<file path="src/rtl/am2940_pkg.sv">
// Shared opcode, mode and state definitions for the Am2940-style DMA sequencer.
package am2940_pkg;

  localparam logic [2:0] OP_WRCR   = 3'd0;
  localparam logic [2:0] OP_RDCR   = 3'd1;
  localparam logic [2:0] OP_RDWC   = 3'd2;
  localparam logic [2:0] OP_RDAC   = 3'd3;
  localparam logic [2:0] OP_REINIT = 3'd4;
  localparam logic [2:0] OP_LDAD   = 3'd5;
  localparam logic [2:0] OP_LDWC   = 3'd6;
  localparam logic [2:0] OP_ENCT   = 3'd7;

  localparam logic [1:0] MODE_WC_DEC = 2'd0;
  localparam logic [1:0] MODE_WC_CMP = 2'd1;
  localparam logic [1:0] MODE_AC_CMP = 2'd2;
  localparam logic [1:0] MODE_FREE   = 2'd3;

  typedef enum logic [1:0] {
    ST_IDLE  = 2'd0,
    ST_ARMED = 2'd1,
    ST_DONE  = 2'd2
  } state_e;

endpackage

</file>
<file path="src/rtl/am2940_dma_seq_if.sv">
// Host/bus interface of the DMA sequencer: instruction port, step handshake, status.
interface am2940_dma_seq_if #(
  parameter int unsigned W = 4
);
  logic [2:0]   instr;
  logic         instr_vld;
  logic [W-1:0] di;
  logic         step;
  logic         step_rdy;
  logic [W-1:0] do_data;
  logic         do_vld;
  logic [W-1:0] addr;
  logic         done;
  logic [2:0]   ctrl_q;

  modport master (
    output instr, instr_vld, di, step,
    input  step_rdy, do_data, do_vld, addr, done, ctrl_q
  );

  modport slave (
    input  instr, instr_vld, di, step,
    output step_rdy, do_data, do_vld, addr, done, ctrl_q
  );
endinterface

</file>
<file path="src/rtl/am2940_updown_cnt.sv">
// W-bit loadable up/down counter; exposes the stepped value for terminal compare.
module am2940_updown_cnt #(
  parameter int unsigned W = 4
) (
  input  logic         clk,
  input  logic         rst_n,
  input  logic         load,
  input  logic [W-1:0] load_val,
  input  logic         en,
  input  logic         dir,   // 1: decrement
  output logic [W-1:0] q,
  output logic [W-1:0] nxt
);

  // Stepped value, wraps modulo 2^W.
  always_comb begin
    nxt = dir ? q - 1'b1 : q + 1'b1;
  end

  // Count register; load has priority over stepping.
  always_ff @(posedge clk) begin
    if (!rst_n) begin
      q <= '0;
    end else if (load) begin
      q <= load_val;
    end else if (en) begin
      q <= nxt;
    end
  end

endmodule

</file>
<file path="src/rtl/am2940_dma_seq.sv">
// Am2940-style DMA sequencer: host instruction decode, AR/AC/WR/WC/CR, terminal count.
module am2940_dma_seq
  import am2940_pkg::*;
#(
  parameter int unsigned W = 4
) (
  input logic             clk,
  input logic             rst_n,
  am2940_dma_seq_if.slave bus
);

  state_e       state_q, state_d;
  logic [W-1:0] ar_q, wr_q, ac, wc, ac_nxt, wc_nxt;
  logic [2:0]   cr_q;
  logic [W-1:0] do_q;
  logic         do_vld_q;
  logic [1:0]   mode;
  logic         step_acc, term, ac_load, wc_load, cmp_mode;
  logic [W-1:0] ac_load_val, wc_load_val;

  assign mode     = cr_q[1:0];
  assign cmp_mode = (mode == MODE_WC_CMP) || (mode == MODE_AC_CMP);

  // Step acceptance, counter load controls and terminal detection on next values.
  always_comb begin
    bus.step_rdy = (state_q == ST_ARMED) && !bus.instr_vld;
    step_acc     = bus.step_rdy && bus.step;
    ac_load      = bus.instr_vld && (bus.instr == OP_REINIT || bus.instr == OP_LDAD);
    wc_load      = bus.instr_vld && (bus.instr == OP_REINIT || bus.instr == OP_LDWC);
    ac_load_val  = (bus.instr == OP_LDAD) ? bus.di : ar_q;
    // Compare modes count WC up from zero towards WR.
    wc_load_val  = cmp_mode ? '0 : ((bus.instr == OP_LDWC) ? bus.di : wr_q);
    term         = 1'b0;
    case (mode)
      MODE_WC_DEC: term = (wc_nxt == '0);
      MODE_WC_CMP: term = (wc_nxt == wr_q);
      MODE_AC_CMP: term = (ac_nxt == wr_q);
      default:     term = 1'b0;
    endcase
  end

  am2940_updown_cnt #(.W(W)) u_ac (
    .clk      (clk),
    .rst_n    (rst_n),
    .load     (ac_load),
    .load_val (ac_load_val),
    .en       (step_acc),
    .dir      (cr_q[2]),
    .q        (ac),
    .nxt      (ac_nxt)
  );

  am2940_updown_cnt #(.W(W)) u_wc (
    .clk      (clk),
    .rst_n    (rst_n),
    .load     (wc_load),
    .load_val (wc_load_val),
    .en       (step_acc),
    .dir      (mode == MODE_WC_DEC),
    .q        (wc),
    .nxt      (wc_nxt)
  );

  // Next-state: instructions win over steps; loads/WRCR force IDLE, ENCT only arms from IDLE.
  always_comb begin
    state_d = state_q;
    if (bus.instr_vld) begin
      case (bus.instr)
        OP_WRCR, OP_REINIT, OP_LDAD, OP_LDWC: state_d = ST_IDLE;
        OP_ENCT: if (state_q == ST_IDLE) state_d = ST_ARMED;
        default: state_d = state_q;
      endcase
    end else if (step_acc && term) begin
      state_d = ST_DONE;
    end
  end

  // Configuration registers, state and read-back pipeline.
  always_ff @(posedge clk) begin
    if (!rst_n) begin
      state_q  <= ST_IDLE;
      ar_q     <= '0;
      wr_q     <= '0;
      cr_q     <= '0;
      do_q     <= '0;
      do_vld_q <= 1'b0;
    end else begin
      state_q  <= state_d;
      do_vld_q <= 1'b0;
      if (bus.instr_vld) begin
        case (bus.instr)
          OP_WRCR: cr_q <= bus.di[2:0];
          OP_RDCR: begin
            do_q     <= {{(W-3){1'b0}}, cr_q};
            do_vld_q <= 1'b1;
          end
          OP_RDWC: begin
            do_q     <= wc;
            do_vld_q <= 1'b1;
          end
          OP_RDAC: begin
            do_q     <= ac;
            do_vld_q <= 1'b1;
          end
          OP_LDAD: ar_q <= bus.di;
          OP_LDWC: wr_q <= bus.di;
          default: ;
        endcase
      end
    end
  end

  // Status outputs.
  always_comb begin
    bus.do_data = do_q;
    bus.do_vld  = do_vld_q;
    bus.addr    = ac;
    bus.done    = (state_q == ST_DONE);
    bus.ctrl_q  = cr_q;
  end

endmodule

</file>
<file path="src/flat_wrapper.sv">
// flat-port wrapper written by rule: the top's interface ports become plain ports
module am2940_dma_seq_flat import am2940_pkg::*;
#(
  parameter int unsigned W = 4
)
  (clk, rst_n, bus_instr, bus_instr_vld, bus_di, bus_step, bus_step_rdy, bus_do_data, bus_do_vld, bus_addr, bus_done, bus_ctrl_q);
  am2940_dma_seq_if #(.W(W)) bus_i ();
  input logic clk;
  input logic rst_n;
  input wire logic [$bits(bus_i.instr)-1:0] bus_instr;
  input wire logic [$bits(bus_i.instr_vld)-1:0] bus_instr_vld;
  input wire logic [$bits(bus_i.di)-1:0] bus_di;
  input wire logic [$bits(bus_i.step)-1:0] bus_step;
  output wire logic [$bits(bus_i.step_rdy)-1:0] bus_step_rdy;
  output wire logic [$bits(bus_i.do_data)-1:0] bus_do_data;
  output wire logic [$bits(bus_i.do_vld)-1:0] bus_do_vld;
  output wire logic [$bits(bus_i.addr)-1:0] bus_addr;
  output wire logic [$bits(bus_i.done)-1:0] bus_done;
  output wire logic [$bits(bus_i.ctrl_q)-1:0] bus_ctrl_q;
  assign bus_i.instr = bus_instr;
  assign bus_i.instr_vld = bus_instr_vld;
  assign bus_i.di = bus_di;
  assign bus_i.step = bus_step;
  assign bus_step_rdy = bus_i.step_rdy;
  assign bus_do_data = bus_i.do_data;
  assign bus_do_vld = bus_i.do_vld;
  assign bus_addr = bus_i.addr;
  assign bus_done = bus_i.done;
  assign bus_ctrl_q = bus_i.ctrl_q;
  am2940_dma_seq #(.W(W)) u_core (.clk(clk), .rst_n(rst_n), .bus(bus_i));
endmodule
</file>
<file path="config.mk">
export PLATFORM = asap7
export DESIGN_NAME = am2940_dma_seq_flat
export DESIGN_NICKNAME = d
export VERILOG_FILES = /design/src/rtl/am2940_pkg.sv /design/src/rtl/am2940_dma_seq_if.sv /design/src/rtl/am2940_updown_cnt.sv /design/src/rtl/am2940_dma_seq.sv /design/src/flat_wrapper.sv
export SDC_FILE = /design/constraint.sdc
export NUM_CORES = 1
export LEC_CHECK = 0
export ABC_CLOCK_PERIOD_IN_PS = 750
export BUFFER_PORTS_ARGS = -buffer_cell BUFx2_ASAP7_75t_R
export CORE_ASPECT_RATIO = 0.9
export CORE_MARGIN = 2
export CORE_UTILIZATION = 35
export CORNER = WC
export DETAILED_ROUTE_END_ITERATION = 10
export GPL_TIMING_DRIVEN = 0
export PLACE_DENSITY_LB_ADDON = 0.2
export SLEW_MARGIN = 20
export SYNTH_ARGS = -nofsm -noshare
export SYNTH_HDL_FRONTEND = slang
export SYNTH_HIERARCHICAL = 1
export SYNTH_MINIMUM_KEEP_SIZE = 0
export SYNTH_SLANG_ARGS = --single-unit
</file>
<file path="constraint.sdc">
# times in ps, capacitances in fF
create_clock -name clk -period 750 [get_ports clk]
set_input_delay 150 -clock clk [delete_from_list [all_inputs] [get_ports clk]]
set_output_delay 150 -clock clk [all_outputs]
set_load 3 [all_outputs]
</file>
==> results of run 1 <==
[stage by stage]
step / power, µW / setup WS (ps) / hold WS (ps)
after floorplan: 53.50 / 164.6 / 120.3
after global placement: 57.70 / 142.6 / 123.4
after detailed placement: 57.75 / 140.4 / 124.1
after CTS: 71.39 / 127.8 / 123.3
after global routing: 73.62 / 108.1 / 125.5
final: 70.77 / 132.4 / 122.7
[critical path: stages, from the launching register on]
cell and delay [ps]:
DFFHQNx1 105, BUFx12f 40, NAND2x1 24, INVx1 39
INVx1 30, FAx1 47, XNOR2x1 53, XNOR2x1 46
OA21x2 43, NOR3x1 21, OR4x1 79, OA211x2 55
AO21x2 39
[metal layers]
layer	track usage, %	vias to the layer above	wire length, µm
M6	0	0	0
M5	0.5617	0	9
M1	-	867	-
M4	1.708	9	54
M3	7.582	91	258
M2	10.85	1124	274
M7	0	-	0
[cell type report]
type,count,share of cell area [%]
multi-input combinational,159,52.31
inverter,36,5.658
tap,62,5.568
clock buffer,3,0.6736
buffer,25,6.825
timing repair buffer,24,5.388
sequential,26,23.35
clock inverter,1,0.2245
[layout by cell type (no fill, tap or decap), types with 3 or more instances in the layout]
cell	n
AND2x2	13
INVx1	31
OR4x1	6
NAND2x1	22
AO21x1	12
AND3x1	10
BUFx2	49
XNOR2x2	4
OA211x2	23
AND4x1	5
OA21x2	15
DFFHQNx1	26
AO221x1	3
OR3x1	9
XNOR2x1	5
NOR2x1	14
[worst paths after layout]
kind	from	to	slack [ps]	depth (start not counted)
worst min-delay path	u_core/bus.do_data[2]$_SDFFE_PN0P_	u_core/bus.do_data[2]$_SDFFE_PN0P_	123	3
worst min register to register	u_core/bus.do_data[2]$_SDFFE_PN0P_	u_core/bus.do_data[2]$_SDFFE_PN0P_	123	3
worst max register to register	u_core/bus.ctrl_q[0]$_SDFFE_PN0P_	u_core/state_q[0]$_SDFFE_PN0P_	132	12
worst max-delay path	u_core/bus.ctrl_q[0]$_SDFFE_PN0P_	u_core/state_q[0]$_SDFFE_PN0P_	132	12
[registers in the layout, summed over array words and instances, names as in the netlist]
name	cells
u_core/ar_q	4
u_core/bus.do_data	4
u_core/u_ac/q	4
u_core/u_wc/q	4
u_core/wr_q	4
u_core/bus.ctrl_q	3
u_core/state_q	2
u_core/bus.do_vld	1
[power by group through the flow]
stage | logic (µW) | clock network (µW) | registers, µW
after floorplan | 16.6 | 0 | 36.9
after global placement | 20.6 | 0 | 37.1
after global routing | 21.8 | 15.9 | 36.0
after CTS | 20.7 | 14.8 | 35.8
final | 20.6 | 14.4 | 35.8
after detailed placement | 20.6 | 0 | 37.1
[cell families after synthesis]
| kind of cell | count (synthesis) | synth area share (%) |
|---|---|---|
| AO/OA/AOI/OAI | 60 | 23.64 |
| AND/OR/NAND/NOR | 88 | 28.99 |
| adder cells (fa/ha/maj) | 2 | 1.426 |
| XOR/XNOR | 9 | 5.298 |
| flip-flops | 26 | 26.49 |
| buffers and inverters | 61 | 14.16 |
==> results.json, run 1 <==
{
  "status": "finished clean",
  "grt_use_total_pct": 4.247,
  "final_max_slew_viol_count": 0,
  "first_global_vias": 1946,
  "final_util_pct": 41.05,
  "drt-initial-drc-count": 63,
  "grt_pass1_wl_um": 957,
  "initial_utilization_pct": 36.18,
  "max-slew-margin-rel_pct": 55.56,
  "placed_area_um2": 32.18,
  "wl_per_cell_um": 1.774,
  "nNetsFinal": 288,
  "routed_wl_um": 596,
  "min_path_type": "register to register",
  "syn_nets": 259,
  "power_frac_comb_pct": 29.1,
  "p_int_uw": 48.29,
  "p_sw_share_pct": 31.11,
  "hpwl_um": 470,
  "pwr-share-seq_pct": 50.6,
  "skew_ps": 7.820,
  "rsz0062_at_grt": "no",
  "maxCapViolCount": 0,
  "coreArea_um2": 79.10,
  "synth_commonest_cells": "31 x INVx1, 26 x DFFHQNx1, 23 x OA211x2",
  "crit_fanout": 9,
  "drtAntennaViolNets": 0,
  "tightest_slew_ps": 142.2,
  "critPathArrivalTime_ps": 702,
  "die_area_um2": 170.2,
  "netlist_instances": 246,
  "power_density_mw_per_mm2": 2180,
  "vias_per_cell": 6.223,
  "ys_ff_latch": 26,
  "final.setup.tns_ps": 0,
  "instances_no_fill": 336,
  "grt-ovfl-total": 0,
  "hold_viol": 0,
  "first_pass_iters": 4,
  "max_clock_freq_ghz": 1.619,
  "rows": 31,
  "yosysWarnings": 35,
  "postCtsHoldBufs": 0,
  "fin_crit_ps": 617.6,
  "yosysMostFrequentCell": "INVx1",
  "clock_power_share_pct": 20.3,
  "yosys_most_used_dff": "DFFHQNx1",
  "yosysSeqAreaShare_pct": 26.49,
  "place_congestion": 0.5417,
  "synthTopCellsByArea": "DFFHQNx1 26%, OA211x2 9.4%, NAND2x1 6.7%",
  "numCtsBuffers": 3,
  "port_buffers": 24,
  "antennaDiodeCount": 0,
  "cts_tree": "done",
  "postCtsSetupRepairBufs": 0,
  "multi_input_area_um2": 16.99,
  "syn_area_um2": 28.62,
  "die_y_um": 12.58,
  "async_reset_ff_share_pct": 0,
  "path_clk_slew_ps": 76,
  "grt_max_degree": 25,
  "setup_viol": 0,
  "place_inst": 332,
  "die_x_um": 13.53,
  "cts_sinks": 26,
  "filler_cell_count": 435,
  "cp-start-kind": "register",
  "timing_worst_setup_path_type": "register to register",
  "root_buffer": "BUFx2",
  "peakVddDrop_uv": 1013,
  "p_leak_uw": 0.4645,
  "clock_latency_ps": 78,
  "period_share_pct": 82.34,
  "vias": 2091,
  "cts_resized": 0,
  "crit_required_ps": 835,
  "synth_cell_types": 34,
  "seqCellArea_um2": 7.582,
  "yosys.area.top_type_share_pct": 26.49,
  "drc": 0,
  "switchingPower_uw": 22.02,
  "drive_gt1_share_pct": 44.16,
  "pin_count": 25,
  "htreeDepth": 1,
  "syn_area_per_cell_um2": 0.1163,
  "endpoint_kind": "register",
  "cts_buffer_depth": 2,
  "yosysTopAreaCell": "DFFHQNx1",
  "area_growth_pct": 13.45,
  "final_cell_area_um2": 32.47
}
Note: power is estimated with default switching activity, not from simulation.
==> run 2: changes to the inputs <==
--- a/config.mk
+++ b/config.mk
@@ -5,7 +5,8 @@
 export SDC_FILE = /design/constraint.sdc
 export NUM_CORES = 1
 export LEC_CHECK = 0
-export ABC_CLOCK_PERIOD_IN_PS = 750
+export ABC_AREA = 1
+export ABC_CLOCK_PERIOD_IN_PS = 595
 export BUFFER_PORTS_ARGS = -buffer_cell BUFx2_ASAP7_75t_R
 export CORE_ASPECT_RATIO = 0.9
 export CORE_MARGIN = 2
==> constraint.sdc (replaced) <==
# times in ps, capacitances in fF
create_clock -name clk -period 595 [get_ports clk]
set_input_delay 119 -clock clk [delete_from_list [all_inputs] [get_ports clk]]
set_output_delay 119 -clock clk [all_outputs]
set_load 3 [all_outputs]
==> run 2 against run 1 <==
Effect of this change: die area grew 3.3%; count of clock-buffer cells in the layout did not move; largest cell class unchanged; core utilization is 0.99 points higher; first-iteration DRC count is 19% higher; sequential power rose by 25%; critical endpoint is now u_core/state_q[1]$_SDFFE_PN0P_; highest routed layer unchanged; hold slack got worse by 40 ps; final area grew 4.8%; clock skew rose by 2.2 ps.
==> results.json, run 2 <==
{
  "final_max_slew_viol_count": 0,
  "die_x_um": 13.76,
  "max-slew-margin-rel_pct": 53.32,
  "cts_buffer_depth": 2,
  "r2r-start": "u_core/bus.ctrl_q[0]$_SDFFE_PN0P_",
  "drc": 0,
  "port_buffers": 24,
  "first_global_vias": 1960,
  "fin_crit_ps": 563.1,
  "antennaDiodeCount": 0,
  "pre_cts_ws_ps": -24.49,
  "vias": 2144,
  "htreeDepth": 1,
  "drive_gt1_share_pct": 29.69,
  "grt-ovfl-total": 0,
  "power_frac_comb_pct": 30.5,
  "yosysSeqAreaShare_pct": 25.28,
  "root_buffer": "BUFx2",
  "p_sw_share_pct": 34.18,
  "grt_pass1_wl_um": 979,
  "grt_use_total_pct": 4.202,
  "die_area_um2": 175.8,
  "first_pass_iters": 2,
  "mostFrequentLayoutCells": "41 x INVx1, 38 x BUFx2, 27 x NOR2x1, 26 x AOI21x1, 26 x DFFHQNx1",
  "layout_commonest_cell": "INVx1",
  "drtAntennaViolNets": 0,
  "filler_cell_count": 430,
  "cp_slowest_cell": "DFFHQNx1",
  "p_int_uw": 59.25,
  "power_density_mw_per_mm2": 2666,
  "cp-start-kind": "register",
  "p_leak_uw": 0.4385,
  "r2r_cells": 11,
  "area_growth_pct": 13.42,
  "hold_start": "rst_n",
  "drt-initial-drc-count": 75,
  "period_share_pct": 94.64,
  "cts_sinks": 26,
  "clock_latency_ps": 80,
  "min_path_type": "primary input to register",
  "grt_max_degree": 16,
  "yosysTopAreaCell": "DFFHQNx1",
  "postCtsHoldBufs": 0,
  "endpoint_kind": "register",
  "numCtsBuffers": 3,
  "setup_viol": 0,
  "rsz0062_at_grt": "no",
  "rr_endpoint": "u_core/state_q[1]$_SDFFE_PN0P_",
  "coreArea_um2": 80.90,
  "skew_ps": 10.02,
  "slowest_delay_ps": 94,
  "placed_area_um2": 33.55,
  "nNetsFinal": 307,
  "final.setup.tns_ps": 0,
  "yosys_most_used_dff": "DFFHQNx1",
  "min_to": "u_core/u_ac/q[0]$_SDFFE_PN0P_",
  "holdWs_ps": 83.13,
  "hold_path_depth": 2,
  "crit_required_ps": 658,
  "die_y_um": 12.78,
  "crit_chain": "BUFx6f > NAND2x1 > INVx2 > INVx1 > FAx1 > BUFx3 > BUFx2 > OR5x1 > OAI21x1 > AND2x2 > OA21x2",
  "pwr-share-seq_pct": 49.2,
  "pin_count": 25,
  "status": "finished clean",
  "switchingPower_uw": 30.99,
  "tightest_slew_ps": 149.4,
  "hold_viol": 0,
  "maxCapViolCount": 0,
  "yosysMostFrequentCell": "INVx1",
  "syn_area_per_cell_um2": 0.1140,
  "ff2ff_setup_slack_ps": 32,
  "place_congestion": 0.5508,
  "timing_worst_setup_path_type": "register to register",
  "peakVddDrop_uv": 851.1,
  "ys_ff_latch": 26,
  "wl_per_cell_um": 1.718,
  "async_reset_ff_share_pct": 0,
  "path_clk_slew_ps": 79,
  "initial_utilization_pct": 37.07,
  "synth_commonest_cells": "42 x INVx1, 27 x NOR2x1, 26 x AOI21x1, 26 x DFFHQNx1, 19 x AND3x1",
  "hpwl_um": 505.7,
  "cts_tree": "done",
  "final_cell_area_um2": 34.02,
  "vias_per_cell": 6.039,
  "max_clock_freq_ghz": 1.776,
  "yosysWarnings": 35,
  "syn_nets": 276,
  "crit_fanout": 10,
  "rows": 31,
  "clock_power_share_pct": 20.2,
  "netlist_instances": 263,
  "synth_cell_types": 32,
  "synthTopCellsByArea": "DFFHQNx1 25%, AOI21x1 10%, NOR2x1 7.9%",
  "yosys.area.top_type_share_pct": 25.28,
  "syn_area_um2": 29.99,
  "critPathArrivalTime_ps": 626,
  "finalWorstSetupSlack_ps": 31.86,
  "routed_wl_um": 610
}
[run 2: cell type report]
type,instances,area [µm²],share of cell area (%)
Timing Repair Buffer,26,1.910,5.615
Clock inverter,1,0.07290,0.2143
Tap cell,62,1.808,5.315
Inverter,49,2.377,6.987
Multi-Input combinational cell,173,18.59,54.65
Buffer,15,1.458,4.286
Sequential cell,26,7.582,22.29
Clock buffer,3,0.2187,0.6429
[run 2: power groups by stage]
stage          Combinational [µW]  Sequential (µW)  Clock, µW
2_1_floorplan                22.6             46.0          0
3_3_place_gp                 27.3             46.3          0
3_5_place_dp                 27.3             46.3          0
4_1_cts                      27.9             44.7       19.1
5_1_grt                      29.3             44.9       20.5
6_report                     27.7             44.6       18.3
[run 2: kinds of logic (layout without fill, tap and decap cells)]
group,count (synthesis),in the layout,share of synthesized area (%)
AO/OA/AOI/OAI,77,77,28.63
XOR/XNOR,3,3,1.702
adder cells (fa/ha/maj),2,2,1.361
buffers and inverters,64,94,12.74
flip-flops,26,26,25.28
AND/OR/NAND/NOR,91,91,30.29
[run 2: through the flow]
stage | cells | utilization [%] | power [µW]
floorplan | 263 | - | 68.62
global placement | 349 | 41.47 | 73.59
detailed placement | 349 | 41.47 | 73.63
CTS | 355 | 42.03 | 91.69
global route | 355 | 42.04 | 94.69
finish | 355 | 42.04 | 90.67
[run 2: what timing repair did]
action / CTS / global route
pin swaps: 0 / 0
setup endpoints to repair: 2 / 2
endpoints found under the hold margin: 0 / 0
gates resized for setup: 0 / 1
setup buffers: 2 / 0
[run 2: how the worst max path moves through the flow]
stage | slack [ps] | cells past startpoint | startpoint | endpoint
after floorplan | 45 | 12 | u_core/bus.ctrl_q[0]$_SDFFE_PN0P_ | u_core/state_q[1]$_SDFFE_PN0P_
after global placement | -25 | 12 | u_core/bus.ctrl_q[0]$_SDFFE_PN0P_ | u_core/state_q[1]$_SDFFE_PN0P_
after detailed placement | -24 | 12 | u_core/bus.ctrl_q[0]$_SDFFE_PN0P_ | u_core/state_q[1]$_SDFFE_PN0P_
after CTS | 7 | 11 | u_core/bus.ctrl_q[0]$_SDFFE_PN0P_ | u_core/state_q[1]$_SDFFE_PN0P_
after global routing | 17 | 11 | u_core/bus.ctrl_q[0]$_SDFFE_PN0P_ | u_core/state_q[1]$_SDFFE_PN0P_
final | 32 | 11 | u_core/bus.ctrl_q[0]$_SDFFE_PN0P_ | u_core/state_q[1]$_SDFFE_PN0P_
[run 2: worst max-delay path, delay by kind of cell (launching register included)]
kind                     cells  cell delay [ps]
buffers and inverters        5              176
flip-flops                   1               94
adder cells (fa/ha/maj)      1               80
AO/OA/AOI/OAI                2               54
AND/OR/NAND/NOR              3              141
[run 2: layer usage]
layer / vias up / global-route usage [%] / routed length [µm]
M5: 0 / 0.8492 / 17
M6: 0 / 0 / 0
M7: - / 0 / 0
M3: 95 / 7.609 / 263
M1: 907 / - / -
M4: 12 / 1.476 / 42
M2: 1130 / 10.47 / 286
==> run 3: changes to the inputs <==
--- a/config.mk
+++ b/config.mk
@@ -8,7 +8,7 @@
 export ABC_AREA = 1
 export ABC_CLOCK_PERIOD_IN_PS = 595
 export BUFFER_PORTS_ARGS = -buffer_cell BUFx2_ASAP7_75t_R
-export CORE_ASPECT_RATIO = 0.9
+export CORE_ASPECT_RATIO = 1.5
 export CORE_MARGIN = 2
 export CORE_UTILIZATION = 35
 export CORNER = WC
==> run 3 against run 2 <==
Effect of this change: final area up 1.8%; worst setup slack got worse by 11 ps; sequential power is essentially flat; count of clock-buffer cells in the layout did not move; routed wire length increased by 2.0%; hold slack gained 12 ps; core utilization down 0.39 points; critical path depth unchanged; largest cell class unchanged; critical path type unchanged; global-route usage up 0.16 points.
==> results.json, run 3 (same netlist as run 2, synthesis figures left out) <==
{
  "die_y_um": 15.34,
  "crit_required_ps": 657,
  "initial_utilization_pct": 36.09,
  "slowest_delay_ps": 86,
  "final_cell_area_um2": 34.61,
  "vias": 2168,
  "antennaDiodeCount": 0,
  "max_clock_freq_ghz": 1.742,
  "cts_buffer_depth": 2,
  "first_pass_iters": 2,
  "numCtsBuffers": 3,
  "die_area_um2": 177.3,
  "mostFrequentLayoutCells": "41 x INVx1, 35 x BUFx2, 27 x NOR2x1, 26 x AOI21x1, 26 x DFFHQNx1",
  "crit_family": "buffers and inverters",
  "endpoint_kind": "register",
  "cp_slowest_cell": "DFFHQNx1",
  "max-slew-margin-rel_pct": 53.80,
  "placed_area_um2": 34.13,
  "crit_chain": "BUFx6f > NAND2x1 > INVx1 > INVx2 > FAx1 > BUFx3 > BUFx2 > OR5x1 > OAI21x1 > AND2x2 > OA21x2",
  "clock_power_share_pct": 21.6,
  "peakVddDrop_uv": 844.1,
  "nNetsFinal": 307,
  "drtAntennaViolNets": 0,
  "pin_count": 25,
  "setup_viol": 0,
  "path_clk_slew_ps": 42,
  "multi_input_area_um2": 18.59,
  "p_leak_uw": 0.4400,
  "hpwl_um": 519.5,
  "grt_use_total_pct": 4.363,
  "first_global_vias": 2098,
  "wl_m4_um": 24,
  "rows": 41,
  "grt_pass1_wl_mm": 1.003,
  "grt-ovfl-total": 0,
  "drc": 0,
  "maxCapViolCount": 0,
  "htreeDepth": 1,
  "switchingPower_uw": 30.16,
  "wl_per_cell_um": 1.663,
  "die_x_um": 11.56,
  "fin_crit_ps": 573.9,
  "p_sw_share_pct": 32.70,
  "wl_m2_um": 232,
  "filler_cell_count": 458,
  "period_share_pct": 96.45,
  "routed_wl_um": 622,
  "tightest_slew_ps": 147.8,
  "cp-start-kind": "register",
  "clock_latency_ps": 79,
  "vias_per_cell": 5.797,
  "drive_gt1_share_pct": 29.45,
  "seqCellArea_um2": 7.582,
  "p_int_uw": 61.62,
  "critPathBufInv": 5,
  "critPathArrivalTime_ps": 636,
  "crit_fanout": 10,
  "place_congestion": 0.5369,
  "postCtsHoldBufs": 0,
  "layout_commonest_cell": "INVx1",
  "status": "finished clean",
  "rsz0062_at_grt": "no",
  "drt-initial-drc-count": 33,
  "final_util_pct": 41.66,
  "total_power_uw": 92.22,
  "cts_tree": "done",
  "power_frac_comb_pct": 30.1,
  "dr_wl_m3_um": 347,
  "area_growth_pct": 15.41,
  "pwr-share-seq_pct": 48.3,
  "grt_max_degree": 15,
  "root_buffer": "BUFx4",
  "min_path_type": "primary input to register",
  "cts_sinks": 26,
  "port_buffers": 24,
  "timing_worst_setup_path_type": "register to register",
  "coreArea_um2": 83.09,
  "final_max_slew_viol_count": 0,
  "holdWs_ps": 94.85,
  "hold_viol": 0,
  "power_density_mw_per_mm2": 2664,
  "skew_ps": 3.753
}
run 3: layout make-up:
| cell class | instances | share of cell area, % |
|---|---|---|
| multi-input combinational | 173 | 53.71 |
| sequential | 26 | 21.90 |
| tap | 82 | 6.908 |
| inverter | 49 | 6.866 |
| timing repair buffer | 26 | 5.518 |
| buffer | 15 | 4.212 |
| clock buffer | 3 | 0.8846 |
run 3: metrics by stage:
step | std cells | setup TNS, ps | setup slack (ps)
5_1_grt | 374 | 0 | 3.536
4_1_cts | 374 | 0 | 8.446
3_3_place_gp | 369 | -47.24 | -37.54
6_report | 374 | 0 | 21.10
2_1_floorplan | 263 | 0 | 45.32
3_5_place_dp | 369 | -49.97 | -38.23
run 3: final timing paths:
kind	start	end	slack, ps	cells after the start
setup / recovery	u_core/bus.ctrl_q[0]$_SDFFE_PN0P_	u_core/state_q[1]$_SDFFE_PN0P_	21	11
hold / removal	rst_n	u_core/u_wc/q[0]$_SDFFE_PN0P_	95	2
setup reg to reg	u_core/bus.ctrl_q[0]$_SDFFE_PN0P_	u_core/state_q[1]$_SDFFE_PN0P_	21	11
hold reg to reg	u_core/ar_q[1]$_SDFFE_PN0P_	u_core/ar_q[1]$_SDFFE_PN0P_	99	2
run 3: layer usage:
layer	share of wire, %	global-route usage [%]
M2	37	7.998
M3	56	10.33
M4	3.9	1.136
M5	2.9	1.459
M6	0	0
M7	0	0
run 3: power by group through the flow:
stage	clock network, µW	registers, µW	logic (µW)
CTS	20.1	44.5	27.9
finish	20.0	44.5	27.8
detailed placement	0	46.2	27.4
global placement	0	46.2	27.3
global route	21.4	44.6	29.3
floorplan	0	46.0	22.6
run 3: what timing repair did:
action | 4_1_cts | 5_1_grt
gates resized for setup | 0 | 1
setup buffers | 2 | 0
setup endpoints to repair | 2 | 1
